===== config.mk =====
export PLATFORM = ihp-sg13g2
export DESIGN_NAME = muldiv_sequencer_flat
export DESIGN_NICKNAME = d
export VERILOG_FILES = /design/src/rtl/muldiv_sequencer_if.sv /design/src/rtl/muldiv_sequencer.sv /design/src/flat_wrapper.sv
export SDC_FILE = /design/constraint.sdc
export NUM_CORES = 1
export LEC_CHECK = 0
export ABC_CLOCK_PERIOD_IN_PS = 2400
export BUFFER_PORTS_ARGS = -buffer_cell sg13g2_buf_2
export CAP_MARGIN = 20
export CORE_MARGIN = 20
export CORE_UTILIZATION = 30
export CTS_CLUSTER_SIZE = 7
export DETAILED_ROUTE_END_ITERATION = 6
export PLACE_DENSITY = 0.56
export SYNTH_ARGS = -nofsm -noshare
export SYNTH_HDL_FRONTEND = slang
export SYNTH_SLANG_ARGS = --single-unit

===== constraint.sdc =====
create_clock -name clk_i -period 2.4 [get_ports clk_i]
set_input_delay 0.24 -clock clk_i [delete_from_list [all_inputs] [get_ports clk_i]]
set_output_delay 0.24 -clock clk_i [all_outputs]
set_load 0.05 [all_outputs]

===== src/rtl/muldiv_sequencer_if.sv =====
// Handshake bundle between the execution stage (master) and the multi-cycle
// multiply/divide sequencer (slave).
interface muldiv_sequencer_if #(
  parameter int WIDTH = 32
);
  logic             valid_in;
  logic [3:0]       alu_ctr;
  logic [WIDTH-1:0] a;
  logic [WIDTH-1:0] b;
  logic             flush;
  logic             pipe_en;
  logic             busy;
  logic             done;
  logic [WIDTH-1:0] result;
  logic [WIDTH-1:0] remainder;

  modport master (
    output valid_in, alu_ctr, a, b, flush,
    input  pipe_en, busy, done, result, remainder
  );

  modport slave (
    input  valid_in, alu_ctr, a, b, flush,
    output pipe_en, busy, done, result, remainder
  );
endinterface


===== src/rtl/muldiv_sequencer.sv =====
// Iterative shift-add multiply / restoring unsigned divide that stalls the
// pipeline while it runs and pulses done for one cycle with the result.
module muldiv_sequencer #(
  parameter int         WIDTH    = 32,
  parameter logic [3:0] MUL_CODE = 4'd3,
  parameter logic [3:0] DIV_CODE = 4'd4
) (
  input  logic                  clk_i,
  input  logic                  rst_ni,
  muldiv_sequencer_if.slave     bus
);

  localparam int CNT_W = (WIDTH > 1) ? $clog2(WIDTH) : 1;
  localparam logic [CNT_W-1:0] CNT_LAST = CNT_W'(WIDTH - 1);

  typedef enum logic [1:0] {
    ST_IDLE = 2'd0,
    ST_MUL  = 2'd1,
    ST_DIV  = 2'd2,
    ST_DONE = 2'd3
  } state_e;

  state_e           state_q, state_d;
  logic [CNT_W-1:0] cnt_q, cnt_d;
  // op_a: multiplicand (MUL) or dividend/quotient shifter (DIV)
  // op_b: multiplier (MUL) or divisor (DIV); acc: product or partial remainder
  logic [WIDTH-1:0] op_a_q, op_a_d;
  logic [WIDTH-1:0] op_b_q, op_b_d;
  logic [WIDTH-1:0] acc_q, acc_d;
  logic [WIDTH-1:0] result_q, result_d;
  logic [WIDTH-1:0] remainder_q, remainder_d;
  logic             busy_q, busy_d;
  logic             done_q, done_d;

  logic             is_mul_s, is_div_s, start_s, last_s;
  logic [WIDTH-1:0] mul_sum_s;
  logic [WIDTH:0]   div_sh_s;
  logic             div_ge_s;
  logic [WIDTH-1:0] div_rem_s;
  logic [WIDTH-1:0] div_quo_s;
  logic [WIDTH:0]   div_diff_s;

  assign is_mul_s = (bus.alu_ctr == MUL_CODE);
  assign is_div_s = (bus.alu_ctr == DIV_CODE);
  assign start_s  = (state_q == ST_IDLE) & bus.valid_in & ~bus.flush & (is_mul_s | is_div_s);
  assign last_s   = (cnt_q == CNT_LAST);

  assign mul_sum_s  = acc_q + (op_b_q[0] ? op_a_q : {WIDTH{1'b0}});
  // Remainder gets one extra bit so the shift never loses the MSB before the compare
  assign div_sh_s   = {acc_q, op_a_q[WIDTH-1]};
  assign div_diff_s = div_sh_s - {1'b0, op_b_q};
  assign div_ge_s   = (div_sh_s >= {1'b0, op_b_q});
  assign div_rem_s  = div_ge_s ? div_diff_s[WIDTH-1:0] : div_sh_s[WIDTH-1:0];
  assign div_quo_s  = {op_a_q[WIDTH-2:0], div_ge_s};

  // Held high during reset so the pipeline is never frozen by a reset-time start
  assign bus.pipe_en   = ~rst_ni | ~(start_s | (state_q == ST_MUL) | (state_q == ST_DIV));
  assign bus.busy      = busy_q;
  assign bus.done      = done_q;
  assign bus.result    = result_q;
  assign bus.remainder = remainder_q;

  // Next-state, datapath iteration and result capture
  always_comb begin
    state_d     = state_q;
    cnt_d       = cnt_q;
    op_a_d      = op_a_q;
    op_b_d      = op_b_q;
    acc_d       = acc_q;
    result_d    = result_q;
    remainder_d = remainder_q;

    if (bus.flush) begin
      state_d = ST_IDLE;
      cnt_d   = {CNT_W{1'b0}};
    end else begin
      case (state_q)
        ST_IDLE: begin
          if (start_s) begin
            cnt_d  = {CNT_W{1'b0}};
            op_a_d = bus.a;
            op_b_d = bus.b;
            acc_d  = {WIDTH{1'b0}};
            if (is_mul_s) begin
              state_d = ST_MUL;
            end else if (bus.b != {WIDTH{1'b0}}) begin
              state_d = ST_DIV;
            end else begin
              state_d     = ST_DONE;
              result_d    = {WIDTH{1'b1}};
              remainder_d = bus.a;
            end
          end else begin
            state_d = ST_IDLE;
          end
        end
        ST_MUL: begin
          op_a_d = op_a_q << 1;
          op_b_d = op_b_q >> 1;
          acc_d  = mul_sum_s;
          if (last_s) begin
            state_d     = ST_DONE;
            cnt_d       = {CNT_W{1'b0}};
            result_d    = mul_sum_s;
            remainder_d = {WIDTH{1'b0}};
          end else begin
            cnt_d = cnt_q + {{(CNT_W-1){1'b0}}, 1'b1};
          end
        end
        ST_DIV: begin
          op_a_d = div_quo_s;
          acc_d  = div_rem_s;
          if (last_s) begin
            state_d     = ST_DONE;
            cnt_d       = {CNT_W{1'b0}};
            result_d    = div_quo_s;
            remainder_d = div_rem_s;
          end else begin
            cnt_d = cnt_q + {{(CNT_W-1){1'b0}}, 1'b1};
          end
        end
        ST_DONE: begin
          state_d = ST_IDLE;
        end
        default: begin
          state_d = ST_IDLE;
        end
      endcase
    end

    busy_d = ((state_d == ST_MUL) || (state_d == ST_DIV)) ? 1'b1 : 1'b0;
    done_d = (state_d == ST_DONE) ? 1'b1 : 1'b0;
  end

  // State, datapath and registered outputs
  always_ff @(posedge clk_i or negedge rst_ni) begin
    if (!rst_ni) begin
      state_q     <= ST_IDLE;
      cnt_q       <= {CNT_W{1'b0}};
      op_a_q      <= {WIDTH{1'b0}};
      op_b_q      <= {WIDTH{1'b0}};
      acc_q       <= {WIDTH{1'b0}};
      result_q    <= {WIDTH{1'b0}};
      remainder_q <= {WIDTH{1'b0}};
      busy_q      <= 1'b0;
      done_q      <= 1'b0;
    end else begin
      state_q     <= state_d;
      cnt_q       <= cnt_d;
      op_a_q      <= op_a_d;
      op_b_q      <= op_b_d;
      acc_q       <= acc_d;
      result_q    <= result_d;
      remainder_q <= remainder_d;
      busy_q      <= busy_d;
      done_q      <= done_d;
    end
  end

endmodule


===== src/flat_wrapper.sv =====
// flat-port wrapper written by rule: the top's interface ports become plain ports
module muldiv_sequencer_flat 
#(
  parameter int         WIDTH    = 32,
  parameter logic [3:0] MUL_CODE = 4'd3,
  parameter logic [3:0] DIV_CODE = 4'd4
)
  (clk_i, rst_ni, bus_valid_in, bus_alu_ctr, bus_a, bus_b, bus_flush, bus_pipe_en, bus_busy, bus_done, bus_result, bus_remainder);
  muldiv_sequencer_if #(.WIDTH(WIDTH)) bus_i ();
  input  logic clk_i;
  input  logic rst_ni;
  input wire logic [$bits(bus_i.valid_in)-1:0] bus_valid_in;
  input wire logic [$bits(bus_i.alu_ctr)-1:0] bus_alu_ctr;
  input wire logic [$bits(bus_i.a)-1:0] bus_a;
  input wire logic [$bits(bus_i.b)-1:0] bus_b;
  input wire logic [$bits(bus_i.flush)-1:0] bus_flush;
  output wire logic [$bits(bus_i.pipe_en)-1:0] bus_pipe_en;
  output wire logic [$bits(bus_i.busy)-1:0] bus_busy;
  output wire logic [$bits(bus_i.done)-1:0] bus_done;
  output wire logic [$bits(bus_i.result)-1:0] bus_result;
  output wire logic [$bits(bus_i.remainder)-1:0] bus_remainder;
  assign bus_i.valid_in = bus_valid_in;
  assign bus_i.alu_ctr = bus_alu_ctr;
  assign bus_i.a = bus_a;
  assign bus_i.b = bus_b;
  assign bus_i.flush = bus_flush;
  assign bus_pipe_en = bus_i.pipe_en;
  assign bus_busy = bus_i.busy;
  assign bus_done = bus_i.done;
  assign bus_result = bus_i.result;
  assign bus_remainder = bus_i.remainder;
  muldiv_sequencer #(.WIDTH(WIDTH), .MUL_CODE(MUL_CODE), .DIV_CODE(DIV_CODE)) u_core (.clk_i(clk_i), .rst_ni(rst_ni), .bus(bus_i));
endmodule

### Yosys cells after proc, flatten, opt, wreduce, memory -nomap -nowiden

Index checks and enable logic that the tools add are counted.

* bitwise gates (word level): 10
* multiplexer cells: 32
* equal/unequal tests: 15
* reductions and logical operators: 11
* $add $sub $neg: 3
* magnitude comparators: 1

Operators by type and width (number)
* two-way mux 32 bit: 15
* one-hot mux 32 bit (3 select lines): 4
* one-hot mux 32 bit (2 select lines): 1
* greater-or-equal comparator 33 x 32 -> 1 bit: 1
* adder 32 bit: 1
* nonzero test 32 bit: 1
* subtractor 32 bit: 1
* two-way mux 5 bit: 3
* one-hot mux 5 bit (2 select lines): 1
* equality test 2 bit, second input constant: 4
* two-way mux 2 bit: 4
* AND reduction 7 bit: 1
* inequality test 2 x 1 -> 1 bit, second input constant: 3
* one-hot mux 2 bit (3 select lines): 1
* AND reduction 3 bit: 2
* nonzero test 3 bit: 2
* adder 5 x 1 -> 5 bit, second input constant: 1
* equality test 5 bit, second input constant: 1
* equality test 2 x 1 -> 1 bit, second input constant: 2
* equality test 4 x 2 -> 1 bit, second input constant: 1
* equality test 4 x 3 -> 1 bit, second input constant: 1
* inequality test 2 bit, second input constant: 2
* bitwise OR 1 bit: 4
* bitwise AND 1 bit: 3
* other kinds (8): 12

* word-level logic and storage cells: 81
* output and inout port bits: 67
* register bits: 169
* bits of input ports: 72

### Depth between registers and ports, before layout

Gate-level depths: netlist (run 1).

* depth in word-level cells: 10
* gate-level depth with buffers: 18
* mapped depth without buffers: 12

### Worst setup path after synthesis (run 1)

Ideal clock, no wire load.

* path type: register to register
* from: register u_core.acc_q[0]
* to: register u_core.remainder_q[24], in the netlist u_core.bus.remainder[24]
* clock period less this slack: 2044 ps
* slack: 356 ps
* stages on the path, launching flop included: 18
* data required time: 2276 ps
* data arrival time: 1920 ps
* cells stage by stage: dfrbpq_1 -> buf_8 -> nand2b_2 -> a21oi_2 -> a22oi_1 -> buf_4 -> nand2b_1 -> buf_4 -> a21oi_1 -> a221oi_1 -> nand3b_1 -> buf_1 -> a21o_1 -> mux2_1 -> nand4_1 -> buf_4 -> and4_1 -> or4_1

* cells in the longest elaborated chain, start to end: 4
* elaborated cells between the ends (all ways): 5
* classes of those cells: add/sub: 1; order compare: 1; mux: 3

RTL lines
* start: declaration: line muldiv_sequencer.sv:29 `logic [WIDTH-1:0] acc_q, acc_d;`
* start signal: assignment: line muldiv_sequencer.sv:142 `acc_q <= {WIDTH{1'b0}};`
* subtractor 32 bit / greater-or-equal comparator 33 x 32 -> 1 bit (equally long branches): line muldiv_sequencer.sv:51, muldiv_sequencer.sv:52
* two-way mux 32 bit *: line muldiv_sequencer.sv:53 `assign div_rem_s = div_ge_s ? div_diff_s[WIDTH-1:0] : div_sh_s[WIDTH-1:0];`
* two-way mux 32 bit *: line muldiv_sequencer.sv:113 `if (last_s) begin`
* one-hot mux 32 bit (3 select lines) *: line muldiv_sequencer.sv:77 `case (state_q)`
* end signal: assignment: line muldiv_sequencer.sv:144 `remainder_q <= {WIDTH{1'b0}};`
* end signal: assignment: line muldiv_sequencer.sv:154 `remainder_q <= remainder_d;`
* end: declaration: line muldiv_sequencer.sv:31 `logic [WIDTH-1:0] remainder_q, remainder_d;`

Every way passes the cells marked *; elsewhere a longest branch is shown, timed or not. The select of a mux whose other input is x is not followed.
A chain may end at the register's enable or synchronous reset.

### Worst setup path in the final report (run 1)

* from: register u_core.op_b_q[19]
* to: register u_core.remainder_q[31], in the netlist u_core.bus.remainder[31]

* cells in the longest elaborated chain, start to end: 4
* elaborated cells between the ends (all ways): 5
* classes of those cells: add/sub: 1; order compare: 1; mux: 3

RTL lines
* start: declaration: line muldiv_sequencer.sv:28 `logic [WIDTH-1:0] op_b_q, op_b_d;`
* start signal: assignment: line muldiv_sequencer.sv:141 `op_b_q <= {WIDTH{1'b0}};`
* start signal: assignment: line muldiv_sequencer.sv:151 `op_b_q <= op_b_d;`
* subtractor 32 bit / greater-or-equal comparator 33 x 32 -> 1 bit (equally long branches): line muldiv_sequencer.sv:51, muldiv_sequencer.sv:52
* two-way mux 32 bit *: line muldiv_sequencer.sv:53
* two-way mux 32 bit *: line muldiv_sequencer.sv:113
* one-hot mux 32 bit (3 select lines) *: line muldiv_sequencer.sv:77

Marks and branches as above.

==> results_dict.tcl, run 1 <==
set metrics [dict create \
    outcome "finished with violations" \
    failed_checks "fanout limit" \
    gp_congestion 0.5065 \
    diodes 0 \
    wl_mm 68.04 \
    antenna_found_initial 0 \
    cts_hold_buf 0 \
    cp.arrival_ns 2.49 \
    final_cell_count_no_fill 2195 \
    cts_buffers 49 \
    ys_seq_area_share_pct 33.65 \
    dpl.cell_count 2089 \
    start_util_pct 30.34 \
    syn_inst 1861 \
    grt_pass1_vias 13990 \
    synth.avg_cell_area_um2 13.22 \
    fmax_ghz 0.4282 \
    ys_types 41 \
    io_pins 139 \
    p_per_area_nw_per_um2 510.3 \
    hold_viol_final 0 \
    postRouteAntennaNets 0 \
    routed_via_density 6.465 \
    finalMaxSlewViolations 0 \
    slew_headroom_pct 77.60 \
    fill_cells 5392 \
    synth.top_cell.area_share_pct 33.65 \
    grt_max_degree 17 \
    p_leak_nw 3409 \
    drv_fanout 1 \
    start_kind "flop" \
    synth_area_um2 24610 \
    tapCellCount 0 \
    fin_skew_ns 0.03488 \
    seqCellArea_um2 8303 \
    port-buffer-count 138 \
    cts_root_buffer "buf_16" \
    max_cap_violations 0 \
    yosys.cell_count.top_type "a21oi_1" \
    synth_warnings 1 \
    grt_setup_unrepaired "yes" \
    grt_overflow 0 \
    dpl_cell_area_um2 26000 \
    ys.flop_type "dfrbpq_1" \
    nNetsFinal 2260 \
    synth_common_cells "a21oi_1 (233), nand2_1 (174), dfrbpq_1 (169), nor2_1 (168), o21ai_1 (152)" \
    multiInputGateArea_um2 13310 \
    finalPower_mw 14.74 \
    preCtsSetupSlack_ns -0.01332 \
    cts.reportedPaths.clkPinSlew_ns 0.02 \
    drive_gt1_share_pct 15.26 \
    htree_levels 5 \
    drt_iter0_drc 772 \
    postLayoutCellArea_um2 28880 \
    finalSetupViolCount 0 \
    clock_latency_ns 0.32 \
    ys_top_cells_by_area "dfrbpq_1 (34%), a21oi_1 (8.6%), o21ai_1 (5.6%), xnor2_1 (5.3%), nand2_1 (5.1%)" \
    hold_path_class "in -> reg" \
    die_area_um2 106500 \
    clockBufferDepth 3 \
    remaining_drc_errors 0 \
    cts.sinks 169 \
    coreArea_um2 81100 \
    synth_top_area_cell "dfrbpq_1" \
    hpwl_mm 54.13 \
    grt_usage_pct 8.177 \
    first_pass_iters 4 \
    cts_tree "built" \
    grt_pass1_wl_mm 100.7 \
    layout_setup_ws_ns 0.06463 \
    worst_pin_slew_ns 0.5617 \
    ys_seq_elements 169 \
    die_height_um 326.4 \
    synthesis.nets 1933 \
    avgRoutedWirePerCell_um 31.00 \
    area_growth_pct 17.37 \
    rows 75 \
    vias 14190 \
    cp.required_ns 2.56 \
    finalCritPeriodShare_pct 97.31 \
    fp.dieW_um 326.4 \
    layout_min_cycle_time_ns 2.335 \
    critical_path_class "reg -> reg" \
    crit_fanout 8 \
    end_kind "flop" \
    setup_tns_ns 0 \
    ir_drop_uv 7149 \
]
[critical path, stage by stage, from the launching register on]
cell	delay, ns
dfrbpq_2	0.22
nand2b_2	0.15
a221oi_1	0.18
or4_1	0.13
nand4_1	0.18
nand3_1	0.13
a221oi_1	0.11
buf_2	0.11
buf_1	0.07
buf_1	0.06
buf_1	0.07
buf_1	0.08
buf_1	0.07
buf_1	0.06
or3_1	0.14
a21o_1	0.13
a21oi_2	0.11
o21ai_1	0.13
o21ai_1	0.07
[flip-flops by register name, indices dropped and copies added, names as in the netlist]
register,flops
u_core.acc_q,32
u_core.bus.remainder,32
u_core.bus.result,32
u_core.op_a_q,32
u_core.op_b_q,32
u_core.cnt_q,5
u_core.state_q,2
u_core.bus.busy,1
u_core.bus.done,1
[timing repair]
action,CTS,global route
resized for setup,0,63
hold endpoints to repair,0,0
setup buffers,1,47
setup endpoints to repair,2,73
pin swaps,1,68
[metal layers]
metal   vias up  routed length, um  global-route usage (%)
Metal5        -                 15                       0
Metal4        5               2913                 0.03189
Metal3      408              32480                   14.12
Metal2     6667              32640                   19.00
Metal1     7110                  -                       -
[where the power goes]
part           switching [mW]  internal, mW
sequential              0.457          4.44
combinational            3.31          2.34
clock                    1.21          2.97
[cells in the final DEF, fill, tap and decap left out, types with 53 or more instances in the layout]
master	count
and2_1	53
inv_1	123
o21ai_1	152
a22oi_1	110
a21oi_1	224
nor2_1	167
xnor2_1	89
buf_1	293
buf_2	180
dfrbpq_1	156
nand2_1	168
[metrics by stage]
| step | hold slack [ns] | util, % |
|---|---|---|
| 2_1_floorplan | 0.2764 | - |
| 3_3_place_gp | 0.2827 | 32.06 |
| 3_5_place_dp | 0.2781 | 32.06 |
| 4_1_cts | 0.1071 | 34.87 |
| 5_1_grt | 0.01515 | 35.61 |
| 6_report | 0.1532 | 35.61 |
[worst paths after layout]
check                                            startpoint                              endpoint  slack, ns  cells past startpoint
max                           u_core.op_b_q[19]$_DFFE_PN0P_  u_core.bus.remainder[31]$_DFFE_PN0P_       0.06                     18
min                                               bus_b[14]         u_core.op_b_q[14]$_DFFE_PN0P_       0.15                      3
max reg2reg                   u_core.op_b_q[19]$_DFFE_PN0P_  u_core.bus.remainder[31]$_DFFE_PN0P_       0.06                     18
min reg2reg                u_core.bus.result[6]$_DFFE_PN0P_      u_core.bus.result[6]$_DFFE_PN0P_       0.29                      2
max in group asynchronous                            rst_ni  u_core.bus.remainder[21]$_DFFE_PN0P_       1.35                      5
min in group asynchronous                            rst_ni  u_core.bus.remainder[31]$_DFFE_PN0P_       0.21                      1
[cell type report]
type,instances,share of cell area (%)
inverters,132,2.626
repair buffers,500,14.69
clock buffers,49,7.696
clock inverters,9,0.1696
multi-input cells,1336,46.07
flip-flops and latches,169,28.75
[kinds of logic (layout without fill, tap and decap cells)]
family / count (synthesis) / in the layout / synth area share (%)
muxes: 18 / 18 / 1.328
AOI/OAI and AO/OA: 573 / 573 / 23.41
DFF: 169 / 169 / 33.65
xor gates and xnor gates: 112 / 112 / 6.608
buffers and inverters: 356 / 690 / 12.74
and+or+nand+nor: 633 / 633 / 22.26
Power figures use the tool's default switching activity.
==> run 2: changes to the inputs <==
ABC_CLOCK_PERIOD_IN_PS = 2200   (was 2400)
CTS_BUF_LIST = sg13g2_buf_8   (was not set)
clock period = 2.2 ns   (was 2.4 ns; I/O delays follow)
==> run 2 against run 1 <==
Against the previous run: first-iteration DRC count is 8.9% higher; fmax grew 3.3%; combinational power rose by 22%; die area is the same; the flow finishes with violations (fanout limit, setup timing); utilization grew 0.37 points; critical endpoint is now u_core.acc_q[30]$_DFFE_PN0P_; total power increased by 0.78%.
==> results_dict.tcl, run 2 (same netlist as run 1, synthesis figures left out) <==
set metrics [dict create \
    hold_path_class "in -> reg" \
    hold_viol_final 0 \
    die_area_um2 106500 \
    cts_tree "built" \
    final_util_pct 35.98 \
    die_height_um 326.4 \
    p_leak_nw 3358 \
    cp.required_ns 2.39 \
    routed-wl-metal4_mm 2.936 \
    area_growth_pct 18.59 \
    coreArea_um2 81100 \
    end_kind "flop" \
    fill_cells 5476 \
    grt_usage_pct 8.301 \
    r2r-start "u_core.op_b_q[0]$_DFFE_PN0P_" \
    htree_levels 5 \
    crit_fanout 6 \
    seqCellArea_um2 8308 \
    start_util_pct 30.34 \
    cts.reportedPaths.clkPinSlew_ns 0.03 \
    failed_checks "fanout limit, setup timing" \
    multiInputGateArea_um2 13460 \
    metal3_length_mm 32.61 \
    routed_via_density 6.321 \
    port-buffer-count 138 \
    dpl_cell_area_um2 26980 \
    outcome "finished with violations" \
    ir_drop_uv 16830 \
    fp.dieW_um 326.4 \
    finalCritPeriodShare_pct 102.7 \
    drt_iter0_drc 841 \
    rows 75 \
    cts_buffers 49 \
    drv_fanout 1 \
    finalSetupViolCount 8 \
    avgRoutedWirePerCell_um 29.73 \
    clock_latency_ns 0.33 \
    ff2ff_path_depth 17 \
    finalMaxSlewViolations 0 \
    hpwl_mm 55.51 \
    worst_pin_slew_ns 0.3953 \
    drt-metal2-wl_mm 33.71 \
    tapCellCount 0 \
    diodes 0 \
    gp_congestion 0.5194 \
    cts_root_buffer "buf_8" \
    layout_setup_ws_ns -0.06013 \
    grt_pass1_vias 14630 \
    whs_ns 0.1003 \
    clockBufferDepth 3 \
    critical_path_class "reg -> reg" \
    start_kind "flop" \
    finalPower_mw 14.85 \
    wl_mm 69.26 \
    regToRegSetupSlack_ns -0.06 \
    mostFrequentLayoutCells "buf_1 (406), a21oi_1 (205), buf_2 (189)" \
    grt_max_degree 17 \
    fmax_ghz 0.4425 \
    crit_path_start "u_core.op_b_q[0]$_DFFE_PN0P_" \
    remaining_drc_errors 0 \
    drive_gt1_share_pct 16.74 \
    cts_hold_buf 0 \
    postRouteAntennaNets 0 \
    grt_overflow 0 \
    max_cap_violations 0 \
    nNetsFinal 2395 \
    postLayoutCellArea_um2 29180 \
    grt_pass1_wl_mm 103.0 \
    io_pins 139 \
    mostFrequentLayoutCell "buf_1" \
    slew_headroom_pct 84.23 \
    rr_endpoint "u_core.acc_q[30]$_DFFE_PN0P_" \
    layout_min_cycle_time_ns 2.260 \
    cts.sinks 169 \
    first_pass_iters 5 \
    p_per_area_nw_per_um2 509.0 \
    cp.arrival_ns 2.45 \
    antenna_found_initial 0 \
    grt_setup_unrepaired "yes" \
    worstSetupEndpoint "u_core.acc_q[30]$_DFFE_PN0P_" \
    fin_skew_ns 0.01110 \
    vias 14730 \
]
-- run 2: cell types whose count changed in the layout (fill, tap and decap cells not counted), moves of 2 or more --
cell	before	now
buf_2	180	189
inv_1	123	125
buf_8	10	72
a21oi_2	15	34
nand2_2	8	21
nand2_1	168	155
dfrbpq_1	156	153
dfrbpq_2	13	16
a21oi_1	224	205
inv_2	16	14
buf_16	49	0
buf_1	293	406
-- run 2: final cells by class --
| cell class | count | area share [%] |
|---|---|---|
| multi-input combinational | 1336 | 46.13 |
| sequential | 169 | 28.47 |
| clock inverter | 9 | 0.1679 |
| clock buffer | 49 | 3.961 |
| timing repair buffer | 635 | 18.68 |
| inverter | 132 | 2.587 |
-- run 2: worst max-delay path: stages (launching register included) --
cell	delay [ns]
dfrbpq_2	0.24
buf_8	0.10
nand3_1	0.11
nand3_1	0.07
buf_1	0.08
nor4_2	0.04
o21ai_1	0.17
buf_1	0.13
a221oi_1	0.07
buf_2	0.12
o21ai_1	0.20
a21o_1	0.18
nand4_1	0.12
nand2b_1	0.07
nand4_1	0.12
buf_4	0.11
a221oi_1	0.13
a21oi_1	0.06
-- run 2: stage by stage --
step	TNS (ns)	setup slack, ns	cells
finish	-0.1402	-0.06013	2330
floorplan	0	0.1561	1861
CTS	-0.1402	-0.04132	2295
global route	-7.906	-0.2290	2330
global placement	-0.9145	-0.1447	2210
detailed placement	-2.241	-0.1898	2210
-- run 2: repair_timing --
item,4_1_cts,5_1_grt
setup endpoints to repair,64,80
hold endpoints to repair,0,0
pin swaps,56,146
gates resized for setup,33,82
setup buffers,27,43
-- run 2: report_power, final --
group          total (mW)  internal, mW  switching, mW
Sequential           5.30          4.84          0.461
Combinational        6.88          2.98           3.91
Clock                2.67          1.64           1.02
Total                14.9          9.46           5.39
-- run 2: worst min path at each step --
stage | startpoint | end | slack, ns | cells after the start
after floorplan | u_core.cnt_q[4]$_DFFE_PN0P_ | u_core.cnt_q[4]$_DFFE_PN0P_ | 0.28 | 2
after global routing | bus_flush | u_core.state_q[0]$_DFF_PN0_ | 0.05 | 2
after global placement | u_core.bus.remainder[3]$_DFFE_PN0P_ | u_core.bus.remainder[3]$_DFFE_PN0P_ | 0.28 | 2
after CTS | bus_flush | u_core.state_q[0]$_DFF_PN0_ | 0.07 | 2
final | bus_flush | u_core.state_q[0]$_DFF_PN0_ | 0.10 | 2
after detailed placement | u_core.bus.remainder[3]$_DFFE_PN0P_ | u_core.bus.remainder[3]$_DFFE_PN0P_ | 0.28 | 2
-- run 2: per-layer routing --
layer   share of wire [%]  global-route usage [%]
Metal2                 49                   19.32
Metal3                 47                   14.13
Metal4                4.2                  0.2711
Metal5                  0                       0
